===== config.mk =====
export PLATFORM = asap7
export DESIGN_NAME = alu_exec_unit
export DESIGN_NICKNAME = d
export VERILOG_FILES = /design/src/rtl/alu_pkg.sv /design/src/rtl/alu_mul_iter.sv /design/src/rtl/alu_exec_unit.sv
export SDC_FILE = /design/constraint.sdc
export NUM_CORES = 1
export LEC_CHECK = 0
export BUFFER_PORTS_ARGS = -buffer_cell BUFx4_ASAP7_75t_R
export CORE_ASPECT_RATIO = 1.4
export CORE_MARGIN = 0.75
export CORE_UTILIZATION = 39
export CORNER = BC
export CTS_BUF_LIST = BUFx4_ASAP7_75t_R
export DETAILED_ROUTE_END_ITERATION = 10
export PLACE_DENSITY = 0.64
export SYNTH_ARGS = -nofsm -noshare
export SYNTH_HDL_FRONTEND = slang
export SYNTH_HIERARCHICAL = 1
export SYNTH_MINIMUM_KEEP_SIZE = 0
export SYNTH_SLANG_ARGS = --single-unit
export TNS_END_PERCENT = 30

===== constraint.sdc =====
# times in ps, capacitances in fF
create_clock -name clk -period 1050 [get_ports clk]
set_input_delay 157.5 -clock clk [delete_from_list [all_inputs] [get_ports clk]]
set_output_delay 157.5 -clock clk [all_outputs]
set_load 1 [all_outputs]

===== src/rtl/alu_pkg.sv =====
// Shared ALU definitions: control codes common with the decode stage and
// the execution FSM state encoding.
// No logic; imported by alu_exec_unit and alu_mul_iter.
package alu_pkg;

  // 4-bit ALU control codes (must match the decode stage).
  localparam logic [3:0] ALU_AND = 4'b0000;
  localparam logic [3:0] ALU_OR  = 4'b0001;
  localparam logic [3:0] ALU_ADD = 4'b0010;
  localparam logic [3:0] ALU_XOR = 4'b0011;
  localparam logic [3:0] ALU_SLL = 4'b0100;
  localparam logic [3:0] ALU_SRL = 4'b0101;
  localparam logic [3:0] ALU_SUB = 4'b0110;
  localparam logic [3:0] ALU_SLT = 4'b0111;
  localparam logic [3:0] ALU_MUL = 4'b1000;

  // Execution FSM states.
  typedef enum logic [1:0] {
    IDLE = 2'd0,
    BUSY = 2'd1,
    DONE = 2'd2
  } state_t;

endpackage


===== src/rtl/alu_mul_iter.sv =====
// Iterative shift-add multiplier, low WIDTH bits of the unsigned product.
// Latency: loads on i_start, then one multiplier bit per edge for WIDTH edges.
// Backpressure: none; the caller only starts it when it can take the result.
// Ports: clk, rst_n; i_start/i_a/i_b load operands; o_done is high during the
// final iteration cycle, when o_result already holds the completed product.
module alu_mul_iter
  import alu_pkg::*;
#(
  parameter int WIDTH = 32
) (
  input  logic             clk,
  input  logic             rst_n,
  input  logic             i_start,
  input  logic [WIDTH-1:0] i_a,
  input  logic [WIDTH-1:0] i_b,
  output logic             o_done,
  output logic [WIDTH-1:0] o_result
);

  localparam logic [5:0] LAST_ITER = 6'(WIDTH - 1);

  logic             r_busy;
  logic [5:0]       r_cnt;
  logic [WIDTH-1:0] r_mcand;
  logic [WIDTH-1:0] r_mplier;
  logic [WIDTH-1:0] r_acc;
  logic [WIDTH-1:0] w_acc_next;

  assign w_acc_next = r_mplier[0] ? (r_acc + r_mcand) : r_acc;
  // Expose the post-iteration sum so the top can register the product on the
  // same edge that performs the last iteration.
  assign o_result   = w_acc_next;
  assign o_done     = r_busy && (r_cnt == LAST_ITER);

  always_ff @(posedge clk or negedge rst_n) begin
    if (!rst_n) begin
      r_busy   <= 1'b0;
      r_cnt    <= '0;
      r_mcand  <= '0;
      r_mplier <= '0;
      r_acc    <= '0;
    end else if (i_start) begin
      r_busy   <= 1'b1;
      r_cnt    <= '0;
      r_mcand  <= i_a;
      r_mplier <= i_b;
      r_acc    <= '0;
    end else if (r_busy) begin
      r_acc    <= w_acc_next;
      r_mcand  <= r_mcand << 1;
      r_mplier <= r_mplier >> 1;
      r_cnt    <= r_cnt + 6'd1;
      if (o_done) begin
        r_busy <= 1'b0;
        r_cnt  <= '0;
      end
    end
  end

endmodule


===== src/rtl/alu_exec_unit.sv =====
// ALU execution unit: single-cycle logic/arith/shift ops plus iterative MUL.
// Latency: 1 cycle for single-cycle ops, WIDTH cycles for MUL.
// Backpressure: result held until out_ready; in_ready only when slot frees.
// Ports: in_valid/in_ready/alu_ctrl/op_a/op_b request side;
// out_valid/out_ready/result/zero/err response side; clk, rst_n.
module alu_exec_unit
  import alu_pkg::*;
#(
  parameter int WIDTH = 32
) (
  input  logic             clk,
  input  logic             rst_n,
  input  logic             in_valid,
  output logic             in_ready,
  input  logic [3:0]       alu_ctrl,
  input  logic [WIDTH-1:0] op_a,
  input  logic [WIDTH-1:0] op_b,
  output logic             out_valid,
  input  logic             out_ready,
  output logic [WIDTH-1:0] result,
  output logic             zero,
  output logic             err
);

  localparam int SHW = $clog2(WIDTH);

  state_t           r_state;
  logic             w_accept;
  logic             w_is_mul;
  logic             w_mul_start;
  logic             w_mul_done;
  logic             w_sc_err;
  logic [WIDTH-1:0] w_sc_res;
  logic [WIDTH-1:0] w_mul_res;
  logic [SHW-1:0]   w_shamt;

  // DONE with out_ready frees the output slot in the same cycle, which lets
  // single-cycle ops stream at one per clock.
  assign in_ready    = (r_state == IDLE) || ((r_state == DONE) && out_ready);
  assign w_accept    = in_valid && in_ready;
  assign w_is_mul    = (alu_ctrl == ALU_MUL);
  assign w_mul_start = w_accept && w_is_mul;
  assign w_shamt     = op_b[SHW-1:0];

  always_comb begin
    w_sc_res = '0;
    w_sc_err = 1'b0;
    case (alu_ctrl)
      ALU_AND: w_sc_res = op_a & op_b;
      ALU_OR:  w_sc_res = op_a | op_b;
      ALU_ADD: w_sc_res = op_a + op_b;
      ALU_SUB: w_sc_res = op_a - op_b;
      ALU_XOR: w_sc_res = op_a ^ op_b;
      ALU_SLT: w_sc_res = {{(WIDTH-1){1'b0}}, ($signed(op_a) < $signed(op_b))};
      ALU_SLL: w_sc_res = op_a << w_shamt;
      ALU_SRL: w_sc_res = op_a >> w_shamt;
      default: w_sc_err = 1'b1;
    endcase
  end

  alu_mul_iter #(.WIDTH(WIDTH)) u_mul (
    .clk      (clk),
    .rst_n    (rst_n),
    .i_start  (w_mul_start),
    .i_a      (op_a),
    .i_b      (op_b),
    .o_done   (w_mul_done),
    .o_result (w_mul_res)
  );

  always_ff @(posedge clk or negedge rst_n) begin
    if (!rst_n) begin
      r_state   <= IDLE;
      out_valid <= 1'b0;
      result    <= '0;
      zero      <= 1'b0;
      err       <= 1'b0;
    end else begin
      case (r_state)
        IDLE, DONE: begin
          if (w_accept) begin
            if (w_is_mul) begin
              r_state   <= BUSY;
              out_valid <= 1'b0;
            end else begin
              r_state   <= DONE;
              out_valid <= 1'b1;
              result    <= w_sc_res;
              zero      <= (w_sc_res == '0);
              err       <= w_sc_err;
            end
          end else if ((r_state == DONE) && out_ready) begin
            r_state   <= IDLE;
            out_valid <= 1'b0;
          end
        end
        BUSY: begin
          if (w_mul_done) begin
            r_state   <= DONE;
            out_valid <= 1'b1;
            result    <= w_mul_res;
            zero      <= (w_mul_res == '0);
            err       <= 1'b0;
          end
        end
        default: begin
          r_state   <= IDLE;
          out_valid <= 1'b0;
        end
      endcase
    end
  end

endmodule


==> metrics.cfg, run 1 <==
[routing]
drtAntennaViolNets = 0
wl_m2_mm = 2.95
routed-wl-m4_um = 960
m3_length_mm = 5.41
wl_per_cell_um = 3.51
drtPass1Iterations = 5
routed.top_layer = M7
routed_via_density = 9.27
first_iter_violations = 843
vias = 26800
routed_wl_mm = 10.1
drc = 0

[hold_path]
hold_path_class = reg -> reg
min-delay-start = result[22]$_DFFE_PN0P_

[clock_tree]
cts_tree = built
ctsHoldBuffers = 0
cts_buffers = 17
htree_levels = 4
clk_pin_slew_ps = 18
cts_max_path_buffers = 2
cts_sinks = 139
cts_resized = 0
cts-root-buf = BUFx4
post_cts.repair.setup_buffers = 0
clk_latency_ps = 62

[placement]
dp.final_hpwl_mm = 8.09
gp_congestion = 0.681
port_buffers = 107

[worst_setup_path]
path_class = in -> reg
crit_start = op_b[0]
setup.worst_path.start_class = primary input
cp.arrival_ps = 672
crit_path_end_kind = register
crit_fanout = 74
required_ps = 1092
r2r-start = u_mul/r_acc[0]$_DFFE_PN0P_

[synth]
synth.most_common_cell = AO21x1
synthFlopType = DFFASRHQNx1
syn_inst = 2584
ys_seq_area_share_pct = 17.5
ys_top_cells_by_count = AO21x1 (271), OA211x2 (227), NAND2x1 (208)
synth_seq_cells = 139
synth.area.top_cells = DFFASRHQNx1 (17%), OA211x2 (8.8%), AO21x1 (7.9%)
async_flop_share_pct = 100
synth_warnings = 33
yosysTopAreaCell = DFFASRHQNx1
synth.distinct_cells = 50
netlist_area_sq_um = 301
yosys.area.top_type_share_pct = 17.5
syn_avg_cell_area_sq_um = 0.117

[sta]
final_max_slew_viol_count = 15
period_needed_ps = 630
fin_crit_sh_pct = 60.0
setup_viol = 0
tightest_slew_ps = 329
fin_skew_ps = 6.44
grt_setup_unrepaired = no
slew_headroom_pct = -2.68
finalSetupTns_ps = 0
hold_viol = 0
fmax_mhz = 1590

[final_layout]
final_nets = 2709
syn2layout_area_growth_pct = 3.40
final_util_pct = 40.7
drive_gt1_share_pct = 39.5
n_antenna_cell = 0

[floorplanning]
die_area_sq_um = 859
core-area_sq_um = 766
io_pins = 108
rows = 121
start_util_pct = 39.3
die_y_um = 34.4
die_w_um = 25.0

[power]
p_leak_nw = 190
power_density_nw_per_um2 = 6660
vdd.ir_drop.worst_uv = 1810

[run_status]
failed_checks = max-slew violations
status = finished with violations

[global_routing]
grt_max_degree = 94
grt_pass1_wl_mm = 14.1
grt_pass1_vias = 22800
grt_overflow = 0
grt_util_all_layers_pct = 13.7

[job]
drv_cap = 0

-- logic make-up after synthesis --
| kind of cell | count (synthesis) | share of synthesized area, % |
|---|---|---|
| fa+ha+maj | 73 | 3.28 |
| compound gates | 948 | 36.5 |
| flops | 139 | 17.5 |
| buf+inv | 419 | 8.78 |
| other cells | 2 | 0.0291 |
| simple gates | 851 | 25.8 |
| xor+xnor | 152 | 8.17 |
-- worst max-delay path: stages --
cell,delay [ps]
BUFx4,33
BUFx3,60
INVx1,56
AND3x1,26
AOI21x1,18
OA21x2,28
OA21x2,19
OA211x2,22
OA21x2,21
AND5x1,32
AND5x1,31
AND4x1,23
NAND2x1,8
AOI22x1,11
-- stage by stage --
stage               total power [mW]  hold slack (ps)  cell area, sq um  setup slack (ps)  std cells
global placement                1.91             38.3               309               401       2856
finish                          2.07             38.2               311               420       2887
detailed placement              1.92             38.4               309               403       2856
global route                    2.12             40.2               311               431       2887
floorplan                       1.77             36.9               307               474       2721
CTS                             2.05             38.5               311               466       2887
-- layout by cell type (no fill, tap or decap), types with 63 or more instances in the layout --
master,n
AO21x1,271
OA21x2,137
NOR2x1,81
DFFASRHQNx1,139
XOR2x2,66
BUFx4,126
AND2x2,191
OA211x2,227
TIEHIx1,139
AND3x1,84
INVx1,190
MAJx2,69
XNOR2x2,71
NAND2x1,207
OR3x1,93
OR2x2,63
-- state kept, by name, indices dropped and copies added, names as in the netlist --
register	cells
err	1
u_mul/r_acc	32
u_mul/r_mplier	32
out_valid	1
zero	1
r_state	1
u_mul/r_busy	1
result	32
u_mul/r_mcand	32
u_mul/r_cnt	6
-- power by group --
part / leakage (nW) / switching (mW) / internal (mW)
clock: 2.08 / 0.0819 / 0.0489
sequential: 16.5 / 0.124 / 0.311
combinational: 172 / 0.710 / 0.799
-- path summary, 6_finish.rpt --
path	slack [ps]	to	cells past startpoint
worst max-delay path	420	zero$_DFFE_PN0P_	14
worst min-delay path	38	result[22]$_DFFE_PN0P_	1
worst max register to register	578	zero$_DFFE_PN0P_	17
worst min register to register	38	result[22]$_DFFE_PN0P_	1
max in group asynchronous	829	u_mul/r_mplier[31]$_DFFE_PN0P_	2
min in group asynchronous	104	u_mul/r_cnt[0]$_DFFE_PN0P_	1
-- routing by layer --
metal	vias to the layer above	global-route usage, %
M4	367	1.83
M6	6	0.00735
M2	14800	26.3
M1	9261	-
M3	2299	30.9
M5	10	6.72
M7	-	0.449
-- final cells by class --
cell class | count | area (sq um)
sequential | 139 | 52.7
inverter | 192 | 8.43
clock buffer | 19 | 1.94
tap | 242 | 7.06
tie | 139 | 6.08
multi-input combinational | 2024 | 222
timing repair buffer | 120 | 12.1
fill | 3846 | 454
clock inverter | 12 | 0.919
No activity file was read; power rests on OpenSTA's default activity.
==> run 2, diff against run 1 <==
--- a/config.mk
+++ b/config.mk
@@ -12,7 +12,7 @@
 export CORNER = BC
 export CTS_BUF_LIST = BUFx4_ASAP7_75t_R
 export DETAILED_ROUTE_END_ITERATION = 10
-export PLACE_DENSITY = 0.64
+export PLACE_DENSITY = 0.66
 export SYNTH_ARGS = -nofsm -noshare
 export SYNTH_HDL_FRONTEND = slang
 export SYNTH_HIERARCHICAL = 1
==> constraint.sdc (replaced) <==
# times in ps, capacitances in fF
create_clock -name clk -period 550 [get_ports clk]
set_input_delay 82.5 -clock clk [delete_from_list [all_inputs] [get_ports clk]]
set_output_delay 82.5 -clock clk [all_outputs]
set_load 1 [all_outputs]
==> run 2 against run 1 <==
Against the previous run: the run now ends clean; global-route usage up 0.42 points; die area unchanged; critical path type unchanged; design area up 1.6%; flip-flop and latch count unchanged; setup slack worse by 360 ps; first-iteration DRC count down 1.7%; clock power up 98%.
==> metrics.cfg, run 2 (synthesized netlist as in run 1, its figures left out) <==
[run_status]
status = finished, final reports clean

[placement]
placed_cell_area_sq_um = 313
dp.final_hpwl_mm = 8.44
dp_slack_ps = 11.1
gp_congestion = 0.698
port_buffers = 107

[clock_tree]
cts_max_path_buffers = 2
clk_latency_ps = 64
cts_tree = built
cts_sinks = 139
htree_levels = 4
ctsHoldBuffers = 0
cts-root-buf = BUFx4
cts_buffers = 17
post_cts.repair.setup_buffers = 0
clk_pin_slew_ps = 28
cts_resized = 0

[sta]
period_needed_ps = 487
tightest_slew_ps = 222
final_max_slew_viol_count = 0
slew_headroom_pct = 30.6
fin_crit_sh_pct = 88.5
setup_viol = 0
grt_setup_unrepaired = no
fmax_mhz = 2050
worst_slack_ps = 63.0
hold_viol = 0
finalSetupTns_ps = 0
fin_skew_ps = 9.08

[power]
power_density_nw_per_um2 = 12600
vdd.ir_drop.worst_uv = 4470
p_leak_nw = 195
power.total_mw = 3.98

[final_layout]
final_nets = 2763
syn2layout_area_growth_pct = 5.05
fin_area_sq_um = 316
n_antenna_cell = 0
mostFrequentLayoutCell = AO21x1
drive_gt1_share_pct = 40.8
fillers = 3831
most-common-layout-cells = AO21x1 (271), OA211x2 (227), NAND2x1 (207)

[floorplanning]
start_util_pct = 39.3
die_y_um = 34.4
rows = 121
die_w_um = 25.0
die_area_sq_um = 859
core-area_sq_um = 766
io_pins = 108

[hold_path]
hold_path_class = in -> reg

[worst_setup_path]
setup.worst_path.start_class = primary input
crit_path_end_kind = register
crit_fanout = 5
path_class = in -> reg
required_ps = 593
cp.arrival_ps = 530

[global_routing]
grt_max_degree = 68
grt_overflow = 0
grt_util_all_layers_pct = 14.1
grt_pass1_wl_mm = 14.5
grt_pass1_vias = 23400

[routing]
first_iter_violations = 829
routed_via_density = 9.24
wl_per_cell_um = 3.53
drtPass1Iterations = 5
drc = 0
routed_wl_mm = 10.4
drtAntennaViolNets = 0
vias = 27200

[job]
drv_cap = 0

==> run 2: changes by cell type in the layout (fill, tap and decap cells not counted), sizes merged <==
cell,change
BUF,+53
INV,+1
==> run 2: power breakdown <==
group	internal, mW	total [mW]	switching (mW)	leakage, nW
clock	0.0931	0.259	0.166	2.23
sequential	0.593	0.832	0.239	16.5
combinational	1.53	2.89	1.36	176
==> run 2: per-stage QoR <==
step	hold WS [ps]	utilization, %	cells
floorplan	36.9	-	2721
global placement	38.5	40.9	2910
detailed placement	38.5	40.9	2910
CTS	29.6	41.3	2941
global route	29.9	41.3	2941
finish	36.3	41.3	2941
==> run 2: final timing paths <==
| check | from | slack [ps] | depth (start not counted) | endpoint |
|---|---|---|---|---|
| max | op_a[4] | 63 | 22 | zero$_DFFE_PN0P_ |
| min in group asynchronous | rst_n | 38 | 1 | u_mul/r_cnt[0]$_DFFE_PN0P_ |
| max reg2reg | u_mul/r_mcand[1]$_DFFE_PN0P_ | 70 | 17 | zero$_DFFE_PN0P_ |
| max in group asynchronous | rst_n | 395 | 2 | u_mul/r_mplier[23]$_DFFE_PN0P_ |
| min reg2reg | result[22]$_DFFE_PN0P_ | 38 | 1 | result[22]$_DFFE_PN0P_ |
| min | op_b[3] | 36 | 2 | u_mul/r_mplier[3]$_DFFE_PN0P_ |
==> run 2: critical path: stages <==
cell,delay [ps]
BUFx4,17
XOR2x2,25
AO211x2,19
AO31x2,16
AOI211x1,20
OA21x2,27
OA211x2,26
AO211x2,24
NAND2x1,9
MAJx2,22
MAJx2,21
FAx1,26
OR4x1,19
OA21x2,15
OA211x2,20
OA221x2,20
AND3x1,19
AND4x1,22
AND5x1,29
AND4x1,23
NAND2x1,8
AOI22x1,12
==> run 2: final cells by class <==
| type | count | area (sq um) | area share, % |
|---|---|---|---|
| Tap cell | 242 | 7.06 | 2.23 |
| Sequential cell | 139 | 52.7 | 16.7 |
| Tie cell | 139 | 6.08 | 1.92 |
| Clock inverter | 13 | 1.15 | 0.364 |
| Timing Repair Buffer | 174 | 17.0 | 5.36 |
| Inverter | 192 | 8.43 | 2.66 |
| Multi-Input combinational cell | 2024 | 222 | 70.2 |
| Clock buffer | 18 | 1.84 | 0.581 |
==> run 2: routing by layer <==
layer | routed length, um | vias to the layer above | global-route usage (%)
M1 | - | 9364 | -
M2 | 2930 | 15000 | 25.8
M3 | 5450 | 2309 | 31.4
M4 | 1040 | 489 | 3.07
M5 | 886 | 25 | 7.60
M6 | 14 | 11 | 0
M7 | 64 | - | 0.725
==> run 3, diff against run 2 <==
--- a/config.mk
+++ b/config.mk
@@ -10,7 +10,7 @@
 export CORE_MARGIN = 0.75
 export CORE_UTILIZATION = 39
 export CORNER = BC
-export CTS_BUF_LIST = BUFx4_ASAP7_75t_R
+export CTS_BUF_LIST = BUFx16f_ASAP7_75t_R
 export DETAILED_ROUTE_END_ITERATION = 10
 export PLACE_DENSITY = 0.66
 export SYNTH_ARGS = -nofsm -noshare
==> run 3 against run 2 <==
Against the previous run: critical path depth did not move; sequential share of layout area is 0.19 points lower; global-route usage about the same; sequential power increased by 0.5%; setup slack worse by 14 ps; routed wire length grew 0.29%; largest power group unchanged; highest routed layer unchanged.
==> metrics.cfg, run 3 (synthesized netlist as in run 1, its figures left out) <==
[run_status]
status = finished, final reports clean

[final_layout]
final_cells = 2941
syn2layout_area_growth_pct = 6.27
mostFrequentLayoutCell = AO21x1
fillers = 3814
drive_gt1_share_pct = 40.7
fin_area_sq_um = 320
n_antenna_cell = 0
most-common-layout-cells = AO21x1 (271), OA211x2 (227), NAND2x1 (207)
final_nets = 2763

[clock_tree]
clk_latency_ps = 56
cts_buffers = 17
htree_levels = 4
cts-root-buf = BUFx16f
post_cts.repair.setup_buffers = 0
cts_resized = 0
cts_sinks = 139
ctsHoldBuffers = 0
cts_tree = built
cts_max_path_buffers = 2
clk_pin_slew_ps = 10

[floorplanning]
start_util_pct = 39.3
rows = 121
io_pins = 108
die_y_um = 34.4
die_area_sq_um = 859
die_w_um = 25.0
core-area_sq_um = 766

[worst_setup_path]
crit_fanout = 5
r2r-start = u_mul/r_mcand[1]$_DFFE_PN0P_
cp.arrival_ps = 531
required_ps = 580
reg2regPathDepth = 17
setup.worst_path.start_class = primary input
crit_path_end_kind = register
crit_start = op_a[4]
path_class = in -> reg

[placement]
placed_cell_area_sq_um = 313
dp_cells = 2910
port_buffers = 107
gp_congestion = 0.698
dp.final_hpwl_mm = 8.44

[sta]
setup_viol = 0
final_max_slew_viol_count = 0
grt_setup_unrepaired = no
fin_skew_ps = 12.5
finalSetupTns_ps = 0
hold_viol = 0
fin_crit_sh_pct = 91.0
period_needed_ps = 501
tightest_slew_ps = 223
fmax_mhz = 2000
slew_headroom_pct = 30.3

[routing]
wl_per_cell_um = 3.54
drc = 0
routed_via_density = 9.26
drtPass1Iterations = 5
routed_wl_mm = 10.4
drtAntennaViolNets = 0
first_iter_violations = 853
vias = 27200

[hold_path]
hold_path_class = reg -> reg
hold_depth = 1
min-delay-start = result[22]$_DFFE_PN0P_

[global_routing]
grt_pass1_vias = 23400
grt_max_degree = 68
grt_pass1_wl_mm = 14.5
grt_overflow = 0
grt_util_all_layers_pct = 14.1

[power]
power_density_nw_per_um2 = 13200
p_leak_nw = 199
vdd.ir_drop.worst_uv = 4510

[job]
drv_cap = 0

## run 3: cell type report
type | count | area [sq um] | share of cell area (%)
tap | 242 | 7.06 | 2.21
tie | 139 | 6.08 | 1.90
sequential | 139 | 52.7 | 16.5
inverter | 192 | 8.43 | 2.63
timing repair buffer | 174 | 17.0 | 5.30
clock inverter | 14 | 1.20 | 0.374
multi-input combinational | 2024 | 222 | 69.4
clock buffer | 17 | 5.45 | 1.70
## run 3: per-layer routing
metal	vias to the layer above	wire length, um	part of all wire (%)	track usage [%]
M1	9365	-	-	-
M2	15000	2940	28	25.9
M3	2381	5450	52	31.4
M4	441	1060	10	3.14
M5	15	892	8.6	7.63
M6	11	6	0.058	0
M7	-	64	0.61	0.725
## run 3: path summary, 6_finish.rpt
path / endpoint / slack (ps)
worst max-delay path: zero$_DFFE_PN0P_ / 49
worst min-delay path: result[22]$_DFFE_PN0P_ / 38
worst max register to register: zero$_DFFE_PN0P_ / 68
worst min register to register: result[22]$_DFFE_PN0P_ / 38
max in group asynchronous: u_mul/r_mplier[29]$_DFFE_PN0P_ / 385
min in group asynchronous: u_mul/r_cnt[0]$_DFFE_PN0P_ / 48
## run 3: worst max-delay path, stage by stage
cell and delay (ps):
BUFx4 17, XOR2x2 25, AO211x2 19, AO31x2 16
AOI211x1 20, OA21x2 27, OA211x2 26, AO211x2 24
NAND2x1 9, MAJx2 22, MAJx2 21, FAx1 26
OR4x1 19, OA21x2 16, OA211x2 21, OA221x2 21
AND3x1 19, AND4x1 22, AND5x1 29, AND4x1 23
NAND2x1 8, AOI22x1 12
## run 3: report_power, final
group          switching (mW)  leakage [nW]  total, mW  internal (mW)
clock                   0.203          6.43      0.500          0.297
sequential              0.239          16.5      0.836          0.597
combinational            1.37           176       2.90           1.53
## run 3: metrics by stage
step	total power [mW]	hold WS, ps	setup slack (ps)	util [%]
detailed placement	3.70	38.5	11.1	40.9
CTS	4.20	34.3	64.5	41.8
global placement	3.67	38.5	14.9	40.9
global route	4.33	39.5	46.7	41.8
floorplan	3.38	36.9	49.2	-
finish	4.23	38.5	49.2	41.8
